$ cat config.mk
export PLATFORM = ihp-sg13g2
export DESIGN_NAME = stack_cpu_ctrl_p
export DESIGN_NICKNAME = d
export VERILOG_FILES = /design/src/rtl/stack_cpu_ctrl_p.sv
export SDC_FILE = /design/constraint.sdc
export NUM_CORES = 1
export LEC_CHECK = 0
export BUFFER_PORTS_ARGS = -buffer_cell sg13g2_buf_2
export CAP_MARGIN = 20
export CORE_MARGIN = 22
export CORE_UTILIZATION = 61
export DETAILED_ROUTE_END_ITERATION = 12
export GPL_TIMING_DRIVEN = 0
export HOLD_SLACK_MARGIN = 0.02
export PLACE_DENSITY = 0.86
export SYNTH_ARGS = -nofsm -noshare
export SYNTH_HDL_FRONTEND = slang
export SYNTH_SLANG_ARGS = --single-unit
$ cat constraint.sdc
create_clock -name clk -period 3.9 [get_ports clk]
set_input_delay 0 -clock clk [delete_from_list [all_inputs] [get_ports clk]]
set_output_delay 0 -clock clk [all_outputs]
set_load 0.01 [all_outputs]
$ cat src/rtl/stack_cpu_ctrl_p.sv
// ---------------------------------------------------------------------------
// stack_cpu_ctrl_p
// Control unit for the stack-machine CPU. Fetches instructions from a
// synchronous instruction RAM, sequences the data stack, the data RAM and an
// external combinational ALU, keeps a RET_DEPTH-entry return-address stack
// for CALL/RET, and reports sticky faults.
//
// Ports
//   clk, reset                        clock, synchronous active-high reset
//   imem_en/imem_addr/imem_rdata      instruction RAM (1-cycle read latency)
//   dmem_en/we/addr/wdata/rdata       data RAM (1-cycle read latency)
//   stk_push/stk_pop/stk_wdata        data-stack strobes, applied at the edge
//   stk_top/stk_full/stk_empty        combinational data-stack view
//   alu_op/alu_a/alu_b/alu_result     combinational ALU
//   ip                                instruction pointer
//   halted/fault/fault_code           status
// ---------------------------------------------------------------------------
module stack_cpu_ctrl_p #(
    parameter int DATA_W    = 8,
    parameter int ADDR_W    = 8,
    parameter int OP_W      = 5,
    parameter int RET_DEPTH = 4
) (
    input  logic                     clk,
    input  logic                     reset,
    output logic                     imem_en,
    output logic [ADDR_W-1:0]        imem_addr,
    input  logic [OP_W+ADDR_W-1:0]   imem_rdata,
    output logic                     dmem_en,
    output logic                     dmem_we,
    output logic [ADDR_W-1:0]        dmem_addr,
    output logic [DATA_W-1:0]        dmem_wdata,
    input  logic [DATA_W-1:0]        dmem_rdata,
    output logic                     stk_push,
    output logic                     stk_pop,
    output logic [DATA_W-1:0]        stk_wdata,
    input  logic [DATA_W-1:0]        stk_top,
    input  logic                     stk_full,
    input  logic                     stk_empty,
    output logic [OP_W-1:0]          alu_op,
    output logic [DATA_W-1:0]        alu_a,
    output logic [DATA_W-1:0]        alu_b,
    input  logic [DATA_W-1:0]        alu_result,
    output logic [ADDR_W-1:0]        ip,
    output logic                     halted,
    output logic                     fault,
    output logic [2:0]               fault_code
);

    localparam int RSP_W = $clog2(RET_DEPTH + 1);

    localparam logic [OP_W-1:0] OP_PUSH   = OP_W'(0);
    localparam logic [OP_W-1:0] OP_PUSH_I = OP_W'(1);
    localparam logic [OP_W-1:0] OP_PUSH_T = OP_W'(2);
    localparam logic [OP_W-1:0] OP_POP    = OP_W'(3);
    localparam logic [OP_W-1:0] OP_ADD    = OP_W'(4);
    localparam logic [OP_W-1:0] OP_CMP    = OP_W'(12);
    localparam logic [OP_W-1:0] OP_NOT    = OP_W'(13);
    localparam logic [OP_W-1:0] OP_GOTO   = OP_W'(14);
    localparam logic [OP_W-1:0] OP_IF_EQ  = OP_W'(15);
    localparam logic [OP_W-1:0] OP_IF_GT  = OP_W'(16);
    localparam logic [OP_W-1:0] OP_IF_LT  = OP_W'(17);
    localparam logic [OP_W-1:0] OP_IF_GE  = OP_W'(18);
    localparam logic [OP_W-1:0] OP_IF_LE  = OP_W'(19);
    localparam logic [OP_W-1:0] OP_CALL   = OP_W'(20);
    localparam logic [OP_W-1:0] OP_RET    = OP_W'(21);
    localparam logic [OP_W-1:0] OP_HALT   = OP_W'(22);

    localparam logic [2:0] FC_STK_EMPTY = 3'd1;
    localparam logic [2:0] FC_STK_FULL  = 3'd2;
    localparam logic [2:0] FC_RET_FULL  = 3'd3;
    localparam logic [2:0] FC_RET_EMPTY = 3'd4;
    localparam logic [2:0] FC_BAD_OP    = 3'd5;

    typedef enum logic [3:0] {
        S_RESET, S_FETCH, S_DECODE, S_POP_A, S_POP_B,
        S_MEM_RD, S_PUSH, S_BRANCH, S_HALT, S_FAULT
    } state_t;

    // Binary ALU ops occupy the contiguous opcode range ADD..CMP.
    function automatic logic is_binop(input logic [OP_W-1:0] op);
        return (op >= OP_ADD) && (op <= OP_CMP);
    endfunction

    function automatic logic is_cond(input logic [OP_W-1:0] op);
        return (op >= OP_IF_EQ) && (op <= OP_IF_LE);
    endfunction

    // CMP result: 0 = equal, 1 = greater, all-ones = less.
    function automatic logic cond_taken(input logic [OP_W-1:0] op,
                                        input logic [DATA_W-1:0] res);
        logic eq, gt, lt;
        eq = (res == '0);
        gt = (res == DATA_W'(1));
        lt = (res == '1);
        case (op)
            OP_IF_EQ: cond_taken = eq;
            OP_IF_GT: cond_taken = gt;
            OP_IF_LT: cond_taken = lt;
            OP_IF_GE: cond_taken = eq | gt;
            OP_IF_LE: cond_taken = eq | lt;
            default:  cond_taken = 1'b0;
        endcase
    endfunction

    state_t             state_q, state_d;
    logic [ADDR_W-1:0]  ip_q, ip_d;
    logic [OP_W-1:0]    ir_q, ir_d;
    logic [ADDR_W-1:0]  opd_q, opd_d;
    logic [DATA_W-1:0]  a_q, a_d;
    logic [DATA_W-1:0]  b_q, b_d;
    logic [DATA_W-1:0]  t_q, t_d;
    logic [2:0]         fault_code_q, fault_code_d;
    logic [RSP_W-1:0]   rsp_q, rsp_d;
    logic [ADDR_W-1:0]  ret_q [RET_DEPTH];

    logic               ret_push, ret_pop;
    logic [ADDR_W-1:0]  ip_inc;
    logic [ADDR_W-1:0]  target;
    logic [OP_W-1:0]    dec_op;
    logic [ADDR_W-1:0]  dec_opd;
    logic [DATA_W-1:0]  push_val;
    logic               push_is_alu;

    assign ip_inc     = ip_q + 1'b1;
    assign target     = ADDR_W'(dmem_rdata);
    assign dec_op     = imem_rdata[OP_W+ADDR_W-1 -: OP_W];
    assign dec_opd    = imem_rdata[ADDR_W-1:0];
    assign ip         = ip_q;
    assign fault_code = fault_code_q;

    always_comb begin
        state_d      = state_q;
        ip_d         = ip_q;
        ir_d         = ir_q;
        opd_d        = opd_q;
        a_d          = a_q;
        b_d          = b_q;
        t_d          = t_q;
        fault_code_d = fault_code_q;
        rsp_d        = rsp_q;
        ret_push     = 1'b0;
        ret_pop      = 1'b0;
        push_val     = '0;
        push_is_alu  = 1'b0;
        imem_en      = 1'b0;
        imem_addr    = '0;
        dmem_en      = 1'b0;
        dmem_we      = 1'b0;
        dmem_addr    = '0;
        dmem_wdata   = '0;
        stk_push     = 1'b0;
        stk_pop      = 1'b0;
        stk_wdata    = '0;
        alu_op       = '0;
        alu_a        = '0;
        alu_b        = '0;
        halted       = 1'b0;
        fault        = 1'b0;

        // Reset masks every strobe combinationally so a pending stack or
        // memory operation is dropped at the reset edge itself.
        if (!reset) begin
            case (state_q)
                S_RESET: state_d = S_FETCH;

                S_FETCH: begin
                    imem_en   = 1'b1;
                    imem_addr = ip_q;
                    state_d   = S_DECODE;
                end

                S_DECODE: begin
                    ir_d  = dec_op;
                    opd_d = dec_opd;
                    if (dec_op == OP_PUSH_I || dec_op == OP_PUSH_T) begin
                        state_d = S_PUSH;
                    end else if (dec_op == OP_PUSH || dec_op == OP_GOTO ||
                                 dec_op == OP_CALL) begin
                        state_d = S_MEM_RD;
                    end else if (dec_op == OP_POP || dec_op == OP_NOT ||
                                 is_binop(dec_op) || is_cond(dec_op)) begin
                        state_d = S_POP_A;
                    end else if (dec_op == OP_RET) begin
                        state_d = S_BRANCH;
                    end else if (dec_op == OP_HALT) begin
                        state_d = S_HALT;
                    end else begin
                        fault_code_d = FC_BAD_OP;
                        state_d      = S_FAULT;
                    end
                end

                S_POP_A: begin
                    if (stk_empty) begin
                        fault_code_d = FC_STK_EMPTY;
                        state_d      = S_FAULT;
                    end else begin
                        stk_pop = 1'b1;
                        a_d     = stk_top;
                        if (ir_q == OP_POP) begin
                            dmem_en    = 1'b1;
                            dmem_we    = 1'b1;
                            dmem_addr  = opd_q;
                            dmem_wdata = stk_top;
                            ip_d       = ip_inc;
                            state_d    = S_FETCH;
                        end else if (ir_q == OP_NOT) begin
                            state_d = S_PUSH;
                        end else if (is_cond(ir_q)) begin
                            state_d = S_MEM_RD;
                        end else begin
                            state_d = S_POP_B;
                        end
                    end
                end

                S_POP_B: begin
                    if (stk_empty) begin
                        fault_code_d = FC_STK_EMPTY;
                        state_d      = S_FAULT;
                    end else begin
                        stk_pop = 1'b1;
                        b_d     = stk_top;
                        state_d = S_PUSH;
                    end
                end

                S_MEM_RD: begin
                    dmem_en   = 1'b1;
                    dmem_addr = opd_q;
                    state_d   = (ir_q == OP_PUSH) ? S_PUSH : S_BRANCH;
                end

                S_PUSH: begin
                    if (ir_q == OP_PUSH_I) begin
                        push_val = DATA_W'(opd_q);
                    end else if (ir_q == OP_PUSH_T) begin
                        push_val = t_q;
                    end else if (ir_q == OP_PUSH) begin
                        push_val = dmem_rdata;
                    end else begin
                        // NOT is unary on A; binary ops take B (deeper) op A (top).
                        push_is_alu = 1'b1;
                        alu_op      = ir_q;
                        alu_a       = (ir_q == OP_NOT) ? a_q : b_q;
                        alu_b       = (ir_q == OP_NOT) ? '0 : a_q;
                        push_val    = alu_result;
                    end
                    if (stk_full) begin
                        fault_code_d = FC_STK_FULL;
                        state_d      = S_FAULT;
                    end else begin
                        stk_push  = 1'b1;
                        stk_wdata = push_val;
                        if (push_is_alu) t_d = alu_result;
                        ip_d    = ip_inc;
                        state_d = S_FETCH;
                    end
                end

                S_BRANCH: begin
                    state_d = S_FETCH;
                    if (ir_q == OP_GOTO) begin
                        ip_d = target;
                    end else if (ir_q == OP_CALL) begin
                        if (rsp_q == RSP_W'(RET_DEPTH)) begin
                            fault_code_d = FC_RET_FULL;
                            state_d      = S_FAULT;
                        end else begin
                            ret_push = 1'b1;
                            rsp_d    = rsp_q + 1'b1;
                            ip_d     = target;
                        end
                    end else if (ir_q == OP_RET) begin
                        if (rsp_q == '0) begin
                            fault_code_d = FC_RET_EMPTY;
                            state_d      = S_FAULT;
                        end else begin
                            ret_pop = 1'b1;
                            rsp_d   = rsp_q - 1'b1;
                            ip_d    = ret_q[0];
                        end
                    end else begin
                        alu_op = OP_CMP;
                        alu_a  = a_q;
                        alu_b  = '0;
                        ip_d   = cond_taken(ir_q, alu_result) ? target : ip_inc;
                    end
                end

                S_HALT:  halted = 1'b1;

                S_FAULT: fault = 1'b1;

                default: state_d = S_RESET;
            endcase
        end
    end

    always_ff @(posedge clk) begin
        if (reset) begin
            state_q      <= S_RESET;
            ip_q         <= '0;
            ir_q         <= '0;
            opd_q        <= '0;
            a_q          <= '0;
            b_q          <= '0;
            t_q          <= '0;
            fault_code_q <= '0;
            rsp_q        <= '0;
        end else begin
            state_q      <= state_d;
            ip_q         <= ip_d;
            ir_q         <= ir_d;
            opd_q        <= opd_d;
            a_q          <= a_d;
            b_q          <= b_d;
            t_q          <= t_d;
            fault_code_q <= fault_code_d;
            rsp_q        <= rsp_d;
        end
    end

    // Return stack is a shift register: entry 0 is always the top, so no
    // pointer-indexed access is needed. Occupancy lives in rsp_q.
    always_ff @(posedge clk) begin
        if (ret_push) begin
            ret_q[0] <= ip_inc;
            for (int i = 1; i < RET_DEPTH; i++) ret_q[i] <= ret_q[i-1];
        end else if (ret_pop) begin
            for (int i = 0; i < RET_DEPTH - 1; i++) ret_q[i] <= ret_q[i+1];
        end
    end

endmodule
# Yosys cells after proc, flatten, opt, wreduce, memory -nomap -nowiden
# Memory sizes are Yosys's and may differ from the RTL's.
# Cells that the tools add are included.
# op_classes
add_sub_neg	3
n_mul	0
div_mod_pow	0
n_lt_le_gt_ge	6
n_eq_ne	50
shift	0
n_mux	132
bitwise	8
reduce_logical	25
# op_table
operator	count
8-bit two-way mux	41
4-bit two-way mux	15
3-bit two-way mux	17
1-bit two-way mux	46
5-bit equality test (second input constant)	9
4-bit case mux with 9 select lines	1
8-bit case mux with 2 select lines	2
5-bit by 4-bit equality test with 1-bit output (second input constant)	5
2-bit != test (second input constant)	12
8-bit case mux with 3 select lines	1
5-bit by 2-bit equality test with 1-bit output (second input constant)	4
5-bit two-way mux	4
4-bit by 3-bit equality test with 1-bit output (second input constant)	4
3-bit case mux with 4 select lines	1
12-bit AND reduction	1
5-bit by 1-bit equality test with 1-bit output (second input constant)	2
5-bit by 4-bit >= comparator with 1-bit output (second input constant)	2
5-bit <= comparator (second input constant)	2
5-bit zero test	2
5-bit case mux with 2 select lines	1
3-bit != test (second input constant)	3
8-bit by 1-bit adder with 8-bit output (second input constant)	1
4-bit by 2-bit equality test with 1-bit output (second input constant)	2
4-bit equality test (second input constant)	2
other kinds (29)	44
# word_totals
reg_bits	55
latchBits	0
mem_bits_rw	32
rom_bits	0
input_bits	41
out_inout_bits	71
word_cells	234
memories	1
# mem_list
name	depth	width	read_ports	rd_ports_with_merged_regs	wr	line	text
ret_q	4	8	4	0	4	115	logic [ADDR_W-1:0] ret_q [RET_DEPTH];

# Depth between registers and ports, before layout
# Gate-level depths: netlist of run 1.
# depth
word_depth	13
ltp_mapped	11
depth_no_buf	7

# Worst setup path after synthesis of run 1
# OpenSTA, ideal clock, no wires.
# synth_path
path_kind	register to register
start	register state_q[2]
end	memory ret_q[0][1]
setup_time_ns	0.138
t_arrival_ns	1.186
required_ns	3.762
slack_ns	2.576
stages_incl_launch_ff	11
n_path_buf	4
period_less_slack_ns	1.324
cell_sequence	dfrbpq_1 -> buf_4 -> nand2_1 -> or2_1 -> buf_2 -> nor2_1 -> and3_1 -> buf_1 -> nor2_2 -> buf_4 -> a221oi_1
# synth_rtl
item	line	text
start, declared	106	state_t state_q, state_d;
start signal, assigned	313	state_q <= state_d;
end, declared	115	

# Worst setup path after layout of run 1
# layout_path
start	register state_q[2]
end	output port dmem_addr[6]
# layout_between
elab_chain_cells	3
word_cells_on_any_way	4
cone_classes	2 x eq/ne; 2 x mux
# layout_lines
item	line	text
4-bit by 3-bit equality test with 1-bit output / 4-bit by 2-bit equality test with 1-bit output (equally long branches)	164	case (state_q)
8-bit case mux with 2 select lines *	164	
8-bit two-way mux *	163	if (!reset) begin
end, declared	31	output logic [ADDR_W-1:0] dmem_addr,
# Mark *: on every way between the ends. The rest lies on a longest branch, timed or not.

==> results of run 1 <==
[area by class of cell]
type                            instances  share of cell area (%)
Multi-Input combinational cell        499                   37.38
Sequential cell                        87                   34.03
Timing Repair Buffer                  179                   14.36
Tie cell                               87                   5.042
Buffer                                 59                   4.057
Clock buffer                           17                   3.130
Inverter                               37                   1.608
Clock inverter                          9                  0.3912
[metal layers]
layer   part of all wire, %  up-vias
Metal5                 0.23        -
Metal4                  7.6        9
Metal3                   39      345
Metal1                    -     2880
Metal2                   53     2603
[power breakdown]
part	switching, mW	internal, mW
Sequential	0.00783	1.24
Combinational	0.134	0.0889
Clock	0.236	0.316
Total	0.377	1.64
[sequential cells by signal (all words and copies together), names as in the netlist]
signal      count
ret_q          32
a_q             8
b_q             8
ip              8
opd_q           8
t_q             8
ir_q            5
state_q         4
fault_code      3
rsp_q           3
[Yosys cell counts]
| library cell | count | share of area (%) |
|---|---|---|
| nand2_2 | 1 | 0.11 |
| nor3_1 | 19 | 1.8 |
| inv_1 | 37 | 2.1 |
| or4_1 | 2 | 0.30 |
| and3_1 | 2 | 0.26 |
| nor3_2 | 1 | 0.17 |
| tiehi | 1 | 0.075 |
| xor2_1 | 6 | 0.90 |
| nor4_2 | 1 | 0.23 |
| nor2_1 | 36 | 2.7 |
| xnor2_1 | 7 | 1.1 |
| o21ai_1 | 39 | 3.7 |
| or2_1 | 5 | 0.47 |
| nor4_1 | 7 | 0.79 |
| nand3_1 | 14 | 1.3 |
| a22oi_1 | 38 | 4.3 |
| nand2b_1 | 30 | 2.8 |
| a21oi_1 | 56 | 5.3 |
| buf_2 | 16 | 1.5 |
| a21o_1 | 7 | 0.92 |
| nor2b_1 | 11 | 1.0 |
| and2_1 | 31 | 2.9 |
| mux2_1 | 10 | 1.9 |
| nand2_1 | 138 | 10 |
| buf_1 | 36 | 2.7 |
| buf_4 | 7 | 1.1 |
| dfrbpq_1 | 87 | 44 |
| a221oi_1 | 21 | 3.2 |
| or3_1 | 1 | 0.13 |
| nor2_2 | 3 | 0.34 |
| nand4_1 | 5 | 0.56 |
| nand3b_1 | 8 | 1.1 |
[repair_timing]
| item | CTS | global route |
|---|---|---|
| hold buffers | 34 | 0 |
| resized for setup | 0 | 0 |
| endpoints found under the hold margin | 44 | 0 |
[worst max-delay path, stage by stage, from the launching register on]
cell      delay (ps)
dfrbpq_1         180
buf_4             70
buf_1            140
inv_1            160
nand2_1          130
nor2_1           120
nand2b_1          80
buf_2            100
buf_1            160
nor3_1           130
buf_2            120
buf_1            180
nor2_1           110
buf_1            150
nor2_1            90
buf_2            100
[stage by stage]
step	setup WS, ps	power [mW]	hold WS, ps	instances
global route	1321	2.078	48.40	974
CTS	1518	2.020	28.52	974
finish	1539	2.019	40.76	974
global placement	2336	1.431	171.3	874
detailed placement	1892	1.449	175.4	914
floorplan	2576	1.380	70.71	769
[logic make-up after synthesis]
family                 count (synthesis)
AO/OA/AOI/OAI                        161
XOR/XNOR                              13
multiplexers                          10
other                                  1
flip-flops                            87
buffers and inverters                 96
AND/OR/NAND/NOR                      315
[worst paths after layout]
kind	start	slack, ps	depth (start not counted)	to
setup / recovery	state_q[2]	1540	15	dmem_addr[6]
hold / removal	dmem_rdata[3]	40	4	ip[3]
setup reg to reg	state_q[2]	1890	12	ret_q[0][4]
hold reg to reg	opd_q[0]	300	2	opd_q[0]
==> results.json, run 1 <==
{
  "mostFrequentLayoutCell": "nand2_1",
  "num_rows": 33,
  "syn-cell-area_mm2": 0.009660,
  "synth_comb_area_leader": "simple AND/OR/NAND/NOR gates",
  "ant_nets": 0,
  "start_util_pct": 61.58,
  "cp.required_ps": 3900,
  "design_area_mm2": 0.01252,
  "final-seq-area_mm2": 0.004262,
  "finalNetCount": 1008,
  "holdCritPathClass": "in2reg",
  "drcViolationCount": 0,
  "clk_pin_slew_ps": 30,
  "tightestPinTransition_ps": 606.6,
  "use_metal3_pct": 15.86,
  "postPlaceCellArea_mm2": 0.01153,
  "violations": "max-fanout violations",
  "period_share_pct": 60.53,
  "crit_path_max_fanout": 8,
  "synth_cell_types": 32,
  "utilization_pct": 79.83,
  "synth-seq-cells": 87,
  "wl_metal4_mm": 1.846,
  "fmax_mhz": 423.6,
  "grt_usage_pct": 11.35,
  "synthToLayoutAreaGrowth_pct": 29.64,
  "cts-htree-levels": 4,
  "grt_max_degree": 17,
  "die_area_mm2": 0.02885,
  "cts_buffers": 17,
  "worstSetupPathType": "reg2out",
  "post-dp-hpwl_mm": 18.70,
  "gr-usage-metal2_pct": 31.08,
  "grt_use_metal4_pct": 0.3639,
  "cts_buffer_depth": 2,
  "clock_sink_count": 87,
  "drv_fanout": 1,
  "maxCapViolCount": 0,
  "synth_cells": 683,
  "postCtsSetupRepairBufs": 0,
  "drv_slew": 0,
  "io_buffers": 105,
  "grt_overflow": 0,
  "grt_pass1_wl_mm": 37.64,
  "drive_gt1_share_pct": 15.50,
  "synth-compound-area-share_pct": 17.27,
  "skew_ps": 9.687,
  "placeableCoreArea_mm2": 0.01569,
  "synthMuxAreaShare_pct": 1.879,
  "drtPass1Iterations": 5,
  "wl_per_cell_um": 25.06,
  "synth_xor_area_share_pct": 1.954,
  "viasPerCell": 5.993,
  "dr_wl_metal3_mm": 9.565,
  "clock_latency_ps": 340,
  "rsz0062_at_grt": "no",
  "startpoint_type": "register",
  "antenna_found_initial": 0,
  "endpoint_kind": "primary output",
  "io_pins": 112,
  "finalSetupTns_ps": 0,
  "ir_drop_v": 0.004227,
  "max_slew_margin_pct": 75.81,
  "finalSetupViolations": 0,
  "fin_crit_ps": 2361,
  "routabilityCongestion": 0.5458,
  "grt_pass1_vias": 5613,
  "layout_common_cells": "nand2_1 (138), buf_2 (121), dfrbpq_1 (87), tiehi (87), buf_1 (76)",
  "fillers": 643,
  "die_h_um": 169.8,
  "gr-max-usage-layer": "Metal2",
  "diodes": 0,
  "root_buffer": "buf_4",
  "vias": 5837,
  "status": "complete, but fails checks",
  "synth_area_per_cell_um2": 14.14,
  "die_w_um": 169.8,
  "cts_tree": "done",
  "yosysSeqAreaShare_pct": 44.13,
  "multi_input_area_mm2": 0.004681,
  "nWellTaps": 0,
  "synth.yosys.warnings": 1,
  "first_iter_violations": 454,
  "powerDensity_mw_per_mm2": 161.2,
  "hold_violations": 0,
  "yosys.area_share.simple_pct": 27.35,
  "power.leakage_nw": 282.9,
  "wl_metal2_mm": 12.94,
  "wl_mm": 24.41,
  "cp.arrival_ps": 2360
}
Power figures use the tool's default switching activity.
==> inputs of run 2 (changes only) <==
--- a/config.mk
+++ b/config.mk
@@ -5,14 +5,15 @@
 export SDC_FILE = /design/constraint.sdc
 export NUM_CORES = 1
 export LEC_CHECK = 0
+export ABC_AREA = 1
 export BUFFER_PORTS_ARGS = -buffer_cell sg13g2_buf_2
 export CAP_MARGIN = 20
 export CORE_MARGIN = 22
-export CORE_UTILIZATION = 61
+export CORE_UTILIZATION = 57
 export DETAILED_ROUTE_END_ITERATION = 12
 export GPL_TIMING_DRIVEN = 0
 export HOLD_SLACK_MARGIN = 0.02
-export PLACE_DENSITY = 0.86
+export PLACE_DENSITY = 0.81
 export SYNTH_ARGS = -nofsm -noshare
 export SYNTH_HDL_FRONTEND = slang
 export SYNTH_SLANG_ARGS = --single-unit
==> constraint.sdc (replaced) <==
create_clock -name clk -period 2.5 [get_ports clk]
set_input_delay 0 -clock clk [delete_from_list [all_inputs] [get_ports clk]]
set_output_delay 0 -clock clk [all_outputs]
set_load 0.01 [all_outputs]
==> results.json, run 2 <==
{
  "status": "complete, but fails checks",
  "violations": "max-fanout violations",
  "final_cells": 994,
  "maxCapViolCount": 0,
  "die_area_mm2": 0.03001,
  "timing.rr.start": "ir_q[2]",
  "final-seq-area_mm2": 0.004262,
  "multi_input_area_mm2": 0.004278,
  "grt_pass1_vias": 5638,
  "layout_common_cells": "buf_2 (122), nand2_1 (120), inv_1 (105)",
  "viasPerCell": 5.773,
  "synthToLayoutAreaGrowth_pct": 30.23,
  "holdBufCountCts": 37,
  "finalSetupTns_ps": 0,
  "power.leakage_nw": 339.5,
  "power_frac_clock_pct": 23.4,
  "routabilityCongestion": 0.5403,
  "synth_most_common_cell": "nand2_1",
  "fillers": 789,
  "mostFrequentLayoutCell": "buf_2",
  "p_switching_uw": 903.5,
  "syn-cell-area_mm2": 0.009518,
  "clock_latency_ps": 330,
  "vias": 5738,
  "cts-htree-levels": 4,
  "place_ws_ps": 750.7,
  "power.internal_mw": 2.826,
  "top_register": "ret_q",
  "ir_drop_v": 0.01413,
  "hold_violations": 0,
  "placeableCoreArea_mm2": 0.01659,
  "grt_usage_pct": 10.72,
  "io_buffers": 110,
  "synth_cells": 706,
  "tightestPinTransition_ps": 285.4,
  "cts_resized": 0,
  "post-place-cells": 931,
  "p_sw_share_pct": 24.22,
  "grt_max_degree": 17,
  "skew_ps": 3.725,
  "worstSetupPathType": "reg2out",
  "antenna_found_initial": 0,
  "synth_cell_types": 30,
  "yosysSeqAreaShare_pct": 44.78,
  "drive_gt1_share_pct": 17.30,
  "die_w_um": 173.2,
  "worstRegToRegCells": 10,
  "grt_overflow": 0,
  "die_h_um": 173.2,
  "fmax_mhz": 444.9,
  "cp.arrival_ps": 2250,
  "cp-startpoint": "state_q[1]",
  "fin_crit_ps": 2248,
  "cp.required_ps": 2500,
  "cts_buffer_depth": 2,
  "crit_path_max_fanout": 8,
  "largest_register_ffs": 32,
  "design_area_mm2": 0.01240,
  "ant_nets": 0,
  "synth-main-ff-cell": "dfrbpq_1",
  "num_rows": 34,
  "synth_area_per_cell_um2": 13.48,
  "yosysTopAreaCellShare_pct": 44.78,
  "drv_slew": 0,
  "setup_slack_ps": 252.4,
  "r2r_end": "ret_q[0][6]",
  "postCtsSetupRepairBufs": 0,
  "finalNetCount": 1028,
  "grt_pass1_wl_mm": 37.24,
  "synthTopCellsByCount": "nand2_1 (120), inv_1 (96), nor2_1 (89)",
  "nWellTaps": 0,
  "wl_per_cell_um": 24.25,
  "p_seq_share_pct": 55.8,
  "rsz0062_at_grt": "no",
  "clock_sink_count": 87,
  "synth.yosys.warnings": 1,
  "period_share_pct": 89.90,
  "startpoint_type": "register",
  "p_comb_share_pct": 20.9,
  "synth-seq-cells": 87,
  "yosys-top-cells-area": "dfrbpq_1 (45%), nand2_1 (9.2%), o21ai_1 (8.0%)",
  "cts_tree": "done",
  "postPlaceCellArea_mm2": 0.01135,
  "root_buffer": "buf_4",
  "io_pins": 112,
  "worstSetupEndpoint": "dmem_addr[3]",
  "powerDensity_mw_per_mm2": 300.9,
  "drtPass1Iterations": 5,
  "diodes": 0,
  "yosys.area.top_type": "dfrbpq_1",
  "first_iter_violations": 361,
  "finalSetupViolations": 0,
  "cts_buffers": 17,
  "drv_fanout": 1,
  "drcViolationCount": 0,
  "start_util_pct": 57.36,
  "endpoint_kind": "primary output",
  "wl_mm": 24.10,
  "max_slew_margin_pct": 88.62,
  "holdCritPathClass": "in2reg",
  "clk_pin_slew_ps": 40,
  "r2r_slack_ps": 700,
  "post-dp-hpwl_mm": 18.98
}
[run 2: changes by cell type in the layout (fill, tap and decap cells not counted), moves of 18 or more]
cell and change:
inv_1 +59, nor2_1 +53, o21ai_1 +45, buf_1 -34, and2_1 -30, nand2b_1 -26
nand2_1 -18
[run 2: how the worst min path moves through the flow]
stage / start / to / cells past startpoint
finish: dmem_rdata[2] / ip[2] / 7
global route: dmem_rdata[3] / ip[3] / 7
detailed placement: stk_top[6] / a_q[6] / 3
global placement: stk_top[6] / b_q[6] / 3
CTS: dmem_rdata[2] / ip[2] / 7
floorplan: stk_top[0] / dmem_wdata[0] / 2
[run 2: per-layer routing]
| metal | wire length [um] | global-route usage [%] |
|---|---|---|
| Metal2 | 12660 | 28.63 |
| Metal3 | 9524 | 15.03 |
| Metal4 | 1918 | 1.021 |
| Metal5 | 0 | 0 |
[run 2: worst max-delay path, cell delays in order, from the launching register on]
cell and delay, ps:
dfrbpq_1 210, inv_1 70, nor3_2 130, nand2_2 90, nor3_1 80, dlygate4sd3_1 400, inv_2 40, buf_1 160
nor2_1 140, inv_2 50, buf_1 150, nand2_2 100, inv_2 90, nor2_1 90, buf_2 110
[run 2: layout make-up]
| cell class | count | share of cell area [%] |
|---|---|---|
| Tie cell | 87 | 5.094 |
| Timing Repair Buffer | 176 | 14.62 |
| Sequential cell | 87 | 34.38 |
| Clock inverter | 9 | 0.3952 |
| Clock buffer | 17 | 3.162 |
| Multi-Input combinational cell | 479 | 34.51 |
| Inverter | 105 | 4.772 |
| Buffer | 34 | 3.059 |
[run 2: logic make-up after synthesis]
logic type	Yosys count	share of synthesized area, %
mux	7	1.335
compound gates	190	19.72
simple gates	275	22.82
other cells	1	0.07626
xor+xnor	7	1.068
flops	87	44.78
buf+inv	139	10.20
[run 2: power by group through the flow]
stage	Clock, mW	Combinational, mW	Sequential, mW
2_1_floorplan	0	0.492	2.09
3_3_place_gp	0	0.669	2.10
3_5_place_dp	0	0.728	2.10
4_1_cts	0.885	0.765	2.08
5_1_grt	0.937	0.850	2.09
6_report	0.872	0.778	2.08
[run 2: metrics by stage]
step,hold slack (ps),power [mW],utilization [%]
after floorplan,92.95,2.583,-
after global placement,199.9,2.765,67.13
after detailed placement,208.1,2.828,68.40
after CTS,34.49,3.730,74.70
after global routing,53.31,3.877,74.70
final,57.42,3.730,74.70
==> inputs of run 3 (changes only) <==
--- a/config.mk
+++ b/config.mk
@@ -9,11 +9,13 @@
 export BUFFER_PORTS_ARGS = -buffer_cell sg13g2_buf_2
 export CAP_MARGIN = 20
 export CORE_MARGIN = 22
-export CORE_UTILIZATION = 57
+export CORE_UTILIZATION = 58
+export CTS_BUF_LIST = sg13g2_buf_4 sg13g2_buf_8
 export DETAILED_ROUTE_END_ITERATION = 12
+export GPL_ROUTABILITY_DRIVEN = 0
 export GPL_TIMING_DRIVEN = 0
 export HOLD_SLACK_MARGIN = 0.02
-export PLACE_DENSITY = 0.81
+export PLACE_DENSITY = 0.82
 export SYNTH_ARGS = -nofsm -noshare
 export SYNTH_HDL_FRONTEND = slang
 export SYNTH_SLANG_ARGS = --single-unit
==> constraint.sdc (replaced) <==
create_clock -name clk -period 2.5 [get_ports clk]
set_input_delay 0.5 -clock clk [delete_from_list [all_inputs] [get_ports clk]]
set_output_delay 0.5 -clock clk [all_outputs]
set_load 0.01 [all_outputs]
==> results.json, run 3 (same netlist as run 2, synthesis figures left out) <==
{
  "status": "complete, but fails checks",
  "violations": "max-fanout violations",
  "power_frac_clock_pct": 23.6,
  "io_pins": 112,
  "drive_gt1_share_pct": 18.29,
  "p_sw_share_pct": 24.57,
  "skew_ps": 6.656,
  "r2r_end": "ret_q[0][5]",
  "clock_sink_count": 87,
  "clock_latency_ps": 340,
  "grt_max_degree": 17,
  "wl_per_cell_um": 24.32,
  "power.internal_mw": 2.795,
  "ir_drop_v": 0.007877,
  "timing.rr.start": "ir_q[4]",
  "placeableCoreArea_mm2": 0.01593,
  "wl_mm": 23.27,
  "cts_tree": "done",
  "holdCritPathClass": "reg2reg",
  "startpoint_type": "register",
  "finalSetupViolations": 0,
  "post-place-cells": 931,
  "ant_nets": 0,
  "tightestPinTransition_ps": 290.5,
  "final_cells": 957,
  "drcViolationCount": 0,
  "io_buffers": 110,
  "worstSetupPathType": "reg2out",
  "grt_usage_pct": 10.84,
  "cp-startpoint": "ir_q[4]",
  "viasPerCell": 5.804,
  "worstSetupEndpoint": "stk_wdata[6]",
  "synthToLayoutAreaGrowth_pct": 23.96,
  "cts-htree-levels": 4,
  "drv_slew": 0,
  "start_util_pct": 59.76,
  "final-seq-area_mm2": 0.004262,
  "worstRegToRegCells": 10,
  "clk_pin_slew_ps": 40,
  "endpoint_kind": "primary output",
  "crit_path_max_fanout": 8,
  "p_comb_share_pct": 20.3,
  "cp.arrival_ps": 1820,
  "vias": 5554,
  "die_area_mm2": 0.02962,
  "num_rows": 33,
  "diodes": 0,
  "antenna_found_initial": 0,
  "worstHoldStart": "t_q[3]",
  "grt_pass1_wl_mm": 35.99,
  "max_slew_margin_pct": 88.41,
  "mostFrequentLayoutCell": "buf_2",
  "multi_input_area_mm2": 0.004282,
  "layout_common_cells": "buf_2 (124), nand2_1 (120), inv_1 (105)",
  "first_iter_violations": 364,
  "hold_slack_ps": 291.5,
  "drv_fanout": 1,
  "die_w_um": 172.1,
  "maxCapViolCount": 0,
  "fillers": 773,
  "root_buffer": "buf_4",
  "grt_pass1_vias": 5465,
  "fmax_mhz": 430.8,
  "postPlaceCellArea_mm2": 0.01135,
  "cp.required_ps": 2000,
  "r2r_slack_ps": 730,
  "power.leakage_nw": 320.5,
  "fin_crit_ps": 2321,
  "rsz0062_at_grt": "no",
  "post-dp-hpwl_mm": 18.87,
  "grt_overflow": 0,
  "finalSetupTns_ps": 0,
  "finalNetCount": 991,
  "largest_register_ffs": 32,
  "cts_buffers": 17,
  "drtPass1Iterations": 5,
  "utilization_pct": 74.08,
  "design_area_mm2": 0.01180,
  "top_register": "ret_q",
  "p_seq_share_pct": 56.1,
  "nWellTaps": 0,
  "period_share_pct": 92.85,
  "die_h_um": 172.1,
  "cts_buffer_depth": 2,
  "powerDensity_mw_per_mm2": 314.1,
  "p_switching_uw": 910.7,
  "hold_violations": 0
}
-- run 3: critical path, stage by stage (launching register included) --
cell,delay (ps)
dfrbpq_1,250
nor3_2,180
nand2_1,80
buf_4,90
buf_1,150
nor2_1,120
buf_1,200
a221oi_1,130
a221oi_1,160
buf_2,130
-- run 3: timing repair --
item / 4_1_cts / 5_1_grt
gates resized for setup: 0 / 3
endpoints found under the hold margin: 0 / 0
hold buffers: 0 / 0
endpoints found under the setup margin: 0 / 8
setup buffers: 0 / 0
-- run 3: per-layer routing --
| layer | GRT usage [%] | routed length [um] |
|---|---|---|
| Metal5 | 0 | 36 |
| Metal4 | 0.1257 | 1136 |
| Metal3 | 16.94 | 10240 |
| Metal2 | 27.57 | 11860 |
-- run 3: how the worst min path moves through the flow --
stage | to | slack [ps] | cells after the start
after global placement | t_q[5] | 280 | 2
after detailed placement | t_q[3] | 280 | 2
after floorplan | t_q[3] | 270 | 2
after global routing | ret_q[3][3] | 310 | 2
final | t_q[3] | 290 | 2
after CTS | t_q[3] | 290 | 2
-- run 3: stage by stage --
stage	setup slack, ps	power, mW
detailed placement	252.7	2.828
floorplan	726.1	2.583
CTS	110.7	3.699
global placement	449.6	2.766
finish	178.9	3.706
global route	28.18	3.857
-- run 3: power by group through the flow --
stage / registers [mW] / clock network [mW] / logic (mW)
after floorplan: 2.09 / 0 / 0.492
after global placement: 2.09 / 0 / 0.673
after detailed placement: 2.10 / 0 / 0.730
after CTS: 2.08 / 0.885 / 0.737
after global routing: 2.09 / 0.946 / 0.826
final: 2.08 / 0.875 / 0.753
-- run 3: final cells by class --
type,instances,area share (%)
clock inverters,9,0.4152
clock buffers,17,3.322
inverters,105,5.013
plain buffers,34,3.214
tie cells,87,5.351
repair buffers,139,10.27
flip-flops and latches,87,36.12
multi-input cells,479,36.29
